File: config.mk
export PLATFORM = asap7
export DESIGN_NAME = cacheline_arbiter_flat
export DESIGN_NICKNAME = d
export VERILOG_FILES = /design/src/rtl/cacheline_arbiter_if.sv /design/src/rtl/cacheline_arbiter.sv /design/src/flat_wrapper.sv
export SDC_FILE = /design/constraint.sdc
export NUM_CORES = 1
export LEC_CHECK = 0
export BUFFER_PORTS_ARGS = -buffer_cell BUFx4_ASAP7_75t_R
export CELL_PAD_IN_SITES_DETAIL_PLACEMENT = 1
export CELL_PAD_IN_SITES_GLOBAL_PLACEMENT = 1
export CORE_AREA = 1 1 46 46.2
export CORNER = TC
export CTS_BUF_LIST = BUFx4_ASAP7_75t_R
export DETAILED_ROUTE_END_ITERATION = 8
export DIE_AREA = 0 0 47 47.2
export PLACE_DENSITY_LB_ADDON = 0.05
export SYNTH_ARGS = -nofsm -noshare
export SYNTH_HDL_FRONTEND = slang
export SYNTH_SLANG_ARGS = --single-unit
File: constraint.sdc
# times in ps, capacitances in fF
create_clock -name clk -period 232 [get_ports clk]
set_clock_uncertainty 10 [all_clocks]
set_input_delay 0 -clock clk [delete_from_list [all_inputs] [get_ports clk]]
set_output_delay 0 -clock clk [all_outputs]
set_load 1 [all_outputs]
File: src/rtl/cacheline_arbiter_if.sv
// Shared-cacheline port bundle: I-cache and D-cache requester sides plus the memory side.
// The arbiter takes the slave view; the environment (caches + memory) takes the master view.
interface cacheline_arbiter_if #(
    parameter int ADDR_WIDTH = 32,
    parameter int LINE_WIDTH = 256
);
    logic                  icache_read;
    logic [ADDR_WIDTH-1:0] icache_address;
    logic [LINE_WIDTH-1:0] icache_rdata;
    logic                  icache_resp;

    logic                  dcache_read;
    logic                  dcache_write;
    logic [ADDR_WIDTH-1:0] dcache_address;
    logic [LINE_WIDTH-1:0] dcache_wdata;
    logic [LINE_WIDTH-1:0] dcache_rdata;
    logic                  dcache_resp;

    logic                  mem_read;
    logic                  mem_write;
    logic [ADDR_WIDTH-1:0] mem_address;
    logic [LINE_WIDTH-1:0] mem_wdata;
    logic [LINE_WIDTH-1:0] mem_rdata;
    logic                  mem_resp;

    modport slave (
        input  icache_read, icache_address,
        output icache_rdata, icache_resp,
        input  dcache_read, dcache_write, dcache_address, dcache_wdata,
        output dcache_rdata, dcache_resp,
        output mem_read, mem_write, mem_address, mem_wdata,
        input  mem_rdata, mem_resp
    );

    modport master (
        output icache_read, icache_address,
        input  icache_rdata, icache_resp,
        output dcache_read, dcache_write, dcache_address, dcache_wdata,
        input  dcache_rdata, dcache_resp,
        input  mem_read, mem_write, mem_address, mem_wdata,
        output mem_rdata, mem_resp
    );
endinterface

File: src/rtl/cacheline_arbiter.sv
// Round-robin arbiter sharing one cacheline memory port between the I-cache and D-cache.
// The winning request is latched and held on the memory side until mem_resp.
module cacheline_arbiter #(
    parameter int ADDR_WIDTH = 32,
    parameter int LINE_WIDTH = 256
) (
    input  logic                clk,
    input  logic                rst,
    cacheline_arbiter_if.slave  bus
);

    typedef enum logic [1:0] {IDLE, SERVE_I, SERVE_D, DONE} state_t;

    localparam logic GRANT_I = 1'b0;
    localparam logic GRANT_D = 1'b1;

    state_t                state_q, state_d;
    logic                  last_grant_q, last_grant_d;
    logic [ADDR_WIDTH-1:0] req_addr_q, req_addr_d;
    logic [LINE_WIDTH-1:0] req_wdata_q, req_wdata_d;
    logic                  req_write_q, req_write_d;
    logic                  pend_i, pend_d, grant_i, grant_d;
    logic                  serving;

    always_ff @(posedge clk) begin
        if (rst) begin
            state_q      <= IDLE;
            last_grant_q <= GRANT_D;
            req_addr_q   <= '0;
            req_wdata_q  <= '0;
            req_write_q  <= 1'b0;
        end else begin
            state_q      <= state_d;
            last_grant_q <= last_grant_d;
            req_addr_q   <= req_addr_d;
            req_wdata_q  <= req_wdata_d;
            req_write_q  <= req_write_d;
        end
    end

    always_comb begin
        state_d      = state_q;
        last_grant_d = last_grant_q;
        req_addr_d   = req_addr_q;
        req_wdata_d  = req_wdata_q;
        req_write_d  = req_write_q;

        pend_i  = bus.icache_read;
        pend_d  = bus.dcache_read | bus.dcache_write;
        // On a tie, the requester that did not win last time goes first.
        grant_i = pend_i && (!pend_d || (last_grant_q == GRANT_D));
        grant_d = pend_d && !grant_i;

        case (state_q)
            IDLE: begin
                if (grant_i) begin
                    state_d      = SERVE_I;
                    last_grant_d = GRANT_I;
                    req_addr_d   = bus.icache_address;
                    req_wdata_d  = '0;
                    req_write_d  = 1'b0;
                end else if (grant_d) begin
                    state_d      = SERVE_D;
                    last_grant_d = GRANT_D;
                    req_addr_d   = bus.dcache_address;
                    req_wdata_d  = bus.dcache_wdata;
                    // Read and write together is treated as a write.
                    req_write_d  = bus.dcache_write;
                end
            end
            SERVE_I, SERVE_D: begin
                if (bus.mem_resp) state_d = DONE;
            end
            DONE:    state_d = IDLE;
            default: state_d = IDLE;
        endcase
    end

    // Memory side comes only from registered state, never from requester inputs.
    assign serving         = (state_q == SERVE_I) || (state_q == SERVE_D);
    assign bus.mem_read    = serving && !req_write_q;
    assign bus.mem_write   = serving && req_write_q;
    assign bus.mem_address = req_addr_q;
    assign bus.mem_wdata   = req_wdata_q;

    assign bus.icache_resp  = (state_q == SERVE_I) && bus.mem_resp;
    assign bus.dcache_resp  = (state_q == SERVE_D) && bus.mem_resp;
    assign bus.icache_rdata = bus.icache_resp ? bus.mem_rdata : '0;
    assign bus.dcache_rdata = bus.dcache_resp ? bus.mem_rdata : '0;

endmodule

File: src/flat_wrapper.sv
// flat-port wrapper written by rule: the top's interface ports become plain ports
module cacheline_arbiter_flat 
#(
    parameter int ADDR_WIDTH = 32,
    parameter int LINE_WIDTH = 256
)
  (clk, rst, bus_icache_read, bus_icache_address, bus_icache_rdata, bus_icache_resp, bus_dcache_read, bus_dcache_write, bus_dcache_address, bus_dcache_wdata, bus_dcache_rdata, bus_dcache_resp, bus_mem_read, bus_mem_write, bus_mem_address, bus_mem_wdata, bus_mem_rdata, bus_mem_resp);
  cacheline_arbiter_if #(.ADDR_WIDTH(ADDR_WIDTH), .LINE_WIDTH(LINE_WIDTH)) bus_i ();
  input  logic clk;
  input  logic rst;
  input wire logic [$bits(bus_i.icache_read)-1:0] bus_icache_read;
  input wire logic [$bits(bus_i.icache_address)-1:0] bus_icache_address;
  output wire logic [$bits(bus_i.icache_rdata)-1:0] bus_icache_rdata;
  output wire logic [$bits(bus_i.icache_resp)-1:0] bus_icache_resp;
  input wire logic [$bits(bus_i.dcache_read)-1:0] bus_dcache_read;
  input wire logic [$bits(bus_i.dcache_write)-1:0] bus_dcache_write;
  input wire logic [$bits(bus_i.dcache_address)-1:0] bus_dcache_address;
  input wire logic [$bits(bus_i.dcache_wdata)-1:0] bus_dcache_wdata;
  output wire logic [$bits(bus_i.dcache_rdata)-1:0] bus_dcache_rdata;
  output wire logic [$bits(bus_i.dcache_resp)-1:0] bus_dcache_resp;
  output wire logic [$bits(bus_i.mem_read)-1:0] bus_mem_read;
  output wire logic [$bits(bus_i.mem_write)-1:0] bus_mem_write;
  output wire logic [$bits(bus_i.mem_address)-1:0] bus_mem_address;
  output wire logic [$bits(bus_i.mem_wdata)-1:0] bus_mem_wdata;
  input wire logic [$bits(bus_i.mem_rdata)-1:0] bus_mem_rdata;
  input wire logic [$bits(bus_i.mem_resp)-1:0] bus_mem_resp;
  assign bus_i.icache_read = bus_icache_read;
  assign bus_i.icache_address = bus_icache_address;
  assign bus_icache_rdata = bus_i.icache_rdata;
  assign bus_icache_resp = bus_i.icache_resp;
  assign bus_i.dcache_read = bus_dcache_read;
  assign bus_i.dcache_write = bus_dcache_write;
  assign bus_i.dcache_address = bus_dcache_address;
  assign bus_i.dcache_wdata = bus_dcache_wdata;
  assign bus_dcache_rdata = bus_i.dcache_rdata;
  assign bus_dcache_resp = bus_i.dcache_resp;
  assign bus_mem_read = bus_i.mem_read;
  assign bus_mem_write = bus_i.mem_write;
  assign bus_mem_address = bus_i.mem_address;
  assign bus_mem_wdata = bus_i.mem_wdata;
  assign bus_i.mem_rdata = bus_mem_rdata;
  assign bus_i.mem_resp = bus_mem_resp;
  cacheline_arbiter #(.ADDR_WIDTH(ADDR_WIDTH), .LINE_WIDTH(LINE_WIDTH)) u_core (.clk(clk), .rst(rst), .bus(bus_i));
endmodule
==> flow_metrics.env <==
export IMPL_status="finished with violations"
export IMPL_failed_checks="negative setup slack"
export IMPL_startpoint_type="flop"
export IMPL_synthCells=2272
export IMPL_synthTopCellsByCount="AND2x2, INVx1, DFFHQNx1, OA211x2, OA21x2"
export IMPL_p_per_area_nw_per_um2=12400
export IMPL_drc=0
export IMPL_clk_pin_slew_ps=20
export IMPL_rsz0062_at_grt="true"
export IMPL_reg2regPathDepth=6
export IMPL_yosysMostFrequentCell="AND2x2"
export IMPL_firstDrtPassIters=4
export IMPL_cp_top_family="buffers and inverters"
export IMPL_multi_input_area_sq_um=158
export IMPL_n_fill_cell=11800
export IMPL_hold_start="bus_dcache_wdata[89]"
export IMPL_syn_to_final_growth_pct=117
export IMPL_power_leakage_nw=707
export IMPL_ff2ff_setup_slack_ps=-73
export IMPL_fin_setup_tns_ps=-84773
export IMPL_grt_max_degree=69
export IMPL_synthTopCellsByArea="DFFHQNx1, AND2x2, OA211x2"
export IMPL_fp_dieW_um=47
export IMPL_place_detailed_hpwl_mm=17.7
export IMPL_crit_chain="BUFx3, AND3x1, BUFx6f, BUFx3, BUFx16f, AND2x4, BUFx4"
export IMPL_synth_area_leader_cell="DFFHQNx1"
export IMPL_viasPerCell=6.30
export IMPL_die_y_um=47.2
export IMPL_overflow=0
export IMPL_final_area_sq_um=587
export IMPL_clk_latency_ps=117
export IMPL_critical_path_depth=7
export IMPL_crit_end="bus_icache_rdata[191]"
export IMPL_cpMostUsedCell="BUFx3"
export IMPL_critPathKind="flop to output pin"
export IMPL_min_period_ps=377
export IMPL_ys_seq_area_share_pct=31.5
export IMPL_yosys_warnings=1
export IMPL_antenna_cells=0
export IMPL_slowest_delay_ps=63
export IMPL_regArea_sq_um=85.2
export IMPL_synth_nets=2854
export IMPL_io_buffer_count=1385
export IMPL_cts_tree="built"
export IMPL_hold_viol=0
export IMPL_wl_per_cell_um=3.75
export IMPL_synth_top_area_share_pct=31.5
export IMPL_dieArea_sq_um=2220
export IMPL_finalSetupViolations=819
export IMPL_grt_pass1_wl_mm=27.1
export IMPL_tightest_slew_ps=206
export IMPL_async_flop_share_pct=0
export IMPL_min_period_over_period_pct=163
export IMPL_min_path_type="input pin to flop"
export IMPL_max_freq_mhz=2650
export IMPL_grt_usage_pct=10.9
export IMPL_clockBufferDepth=3
export IMPL_worst_slack_ps=-145
export IMPL_cp_slowest_cell="DFFHQNx1"
export IMPL_drt_iter0_markers=377
export IMPL_routed_wl_mm=22.2
export IMPL_via_count=37400
export IMPL_required_ps=222
export IMPL_initial_utilization_pct=13.3
export IMPL_cts_sinks=292
export IMPL_irDropWorstVdd_v=0.00474
export IMPL_avgSynthCellArea_sq_um=0.119
export IMPL_cts_htree_levels=2
export IMPL_drive_above_1_share_pct=82.9
export IMPL_cts_root_buf="BUFx4"
export IMPL_io_pins=1386
export IMPL_cp_num_buf_inv=5
export IMPL_cap_violations=0
export IMPL_core_area_sq_um=2030
export IMPL_finalMaxSlewViolations=0
export IMPL_r2r_end="u_core.bus.mem_wdata[153]"
export IMPL_layout_nets=6048
export IMPL_synth_main_ff_cell="DFFHQNx1"
export IMPL_crit_fanout=17
export IMPL_numCtsBuffers=61
export IMPL_relSlewSlack_pct=35.6
export IMPL_worstPathArrival_ps=367
export IMPL_synth_ff_latch_count=292
export IMPL_globalplace_congestion=0.709
export IMPL_setup_worst_path_start="u_core.state_q[1]"
export IMPL_syn_area_sq_um=270
export IMPL_grt_pass1_vias=31700
export IMPL_rr_startpoint="u_core.state_q[1]"
export IMPL_synth_cell_type_count=20
export IMPL_drtAntennaViolNets=0
export IMPL_core_rowCount=167
export IMPL_endpoint_kind="output pin"
export IMPL_place_area_sq_um=420
==> flip-flops by register name, summed over array words and instances (netlist names) <==
register,flops
u_core.bus.mem_wdata,256
u_core.bus.mem_address,32
u_core.state_q,2
u_core.last_grant_q,1
u_core.req_write_q,1
==> tightest hold or removal path: cells and delay by family <==
| kind | cells | cell delay (ps) |
|---|---|---|
| AO/OA/AOI/OAI | 2 | 43 |
| buffers and inverters | 5 | 89 |
==> metal layers <==
layer / routed length (um) / global-route usage [%]
M7: 35 / 0
M6: 25 / 0.114
M5: 2370 / 7.57
M4: 2270 / 5.93
M3: 9870 / 20.1
M2: 7660 / 20.4
==> kinds of logic (layout without fill, tap and decap cells) <==
kind of cell / after synthesis / after routing / synth area share (%)
and+or+nand+nor: 553 / 553 / 17.9
DFF: 292 / 292 / 31.5
AOI/OAI and AO/OA: 878 / 878 / 37.5
xor gates and xnor gates: 1 / 1 / 0.0593
buffers and inverters: 548 / 3783 / 13.0
==> report_power, final <==
group | leakage [nW] | switching, mW | total (mW) | internal (mW)
clock | 11.5 | 0.660 | 1.35 | 0.686
sequential | 65.3 | 0.157 | 1.99 | 1.84
combinational | 630 | 1.71 | 3.96 | 2.25
total | 707 | 2.53 | 7.30 | 4.77
==> repair_timing <==
item	in CTS	in global routing
setup buffers	3	22
setup endpoints to repair	1095	1095
hold buffers	816	982
hold endpoints to repair	292	260
pin swaps	0	50
resized for setup	5	430
gates cloned	0	35
==> stage by stage <==
step | total power, mW | std cells | worst slack (ps) | utilization [%] | hold WS [ps]
global placement | 5.22 | 3963 | -36.7 | 20.7 | 24.6
floorplan | 3.75 | 2272 | -14.7 | - | -2.81
global route | 7.60 | 5925 | -178 | 29.0 | 0.372
CTS | 6.82 | 4886 | -164 | 24.2 | -80.0
finish | 7.30 | 5925 | -145 | 29.0 | 13.4
detailed placement | 5.21 | 3963 | -39.0 | 20.7 | 24.8
==> worst min path at each step <==
stage                                 endpoint  slack, ps  cells past startpoint
floorplan            u_core.bus.mem_address[0]         -3                      2
finish                u_core.bus.mem_wdata[89]         13                      7
detailed placement  u_core.bus.mem_address[22]         25                      3
global placement    u_core.bus.mem_address[14]         25                      3
global route         u_core.bus.mem_wdata[243]        0.4                      8
CTS                 u_core.bus.mem_address[10]        -80                      5
==> layout make-up <==
class	count	share of cell area (%)
repair buffers	3386	52.6
multi-input cells	1432	27.0
flip-flops and latches	292	14.5
inverters	293	2.20
well taps	418	2.08
clock buffers	88	1.53
clock inverters	16	0.171
==> layout by cell type, fill, tap and decap left out, types with 140 or more instances in the layout <==
master	netlist	routed
BUFx4	0	1384
AND2x4	0	140
AND2x2	515	375
INVx1	293	291
DFFHQNx1	292	291
BUFx6f	37	177
AOI21x1	258	258
BUFx2	194	1798
OA211x2	291	291
OA21x2	261	261
Power figures use the tool's default switching activity.
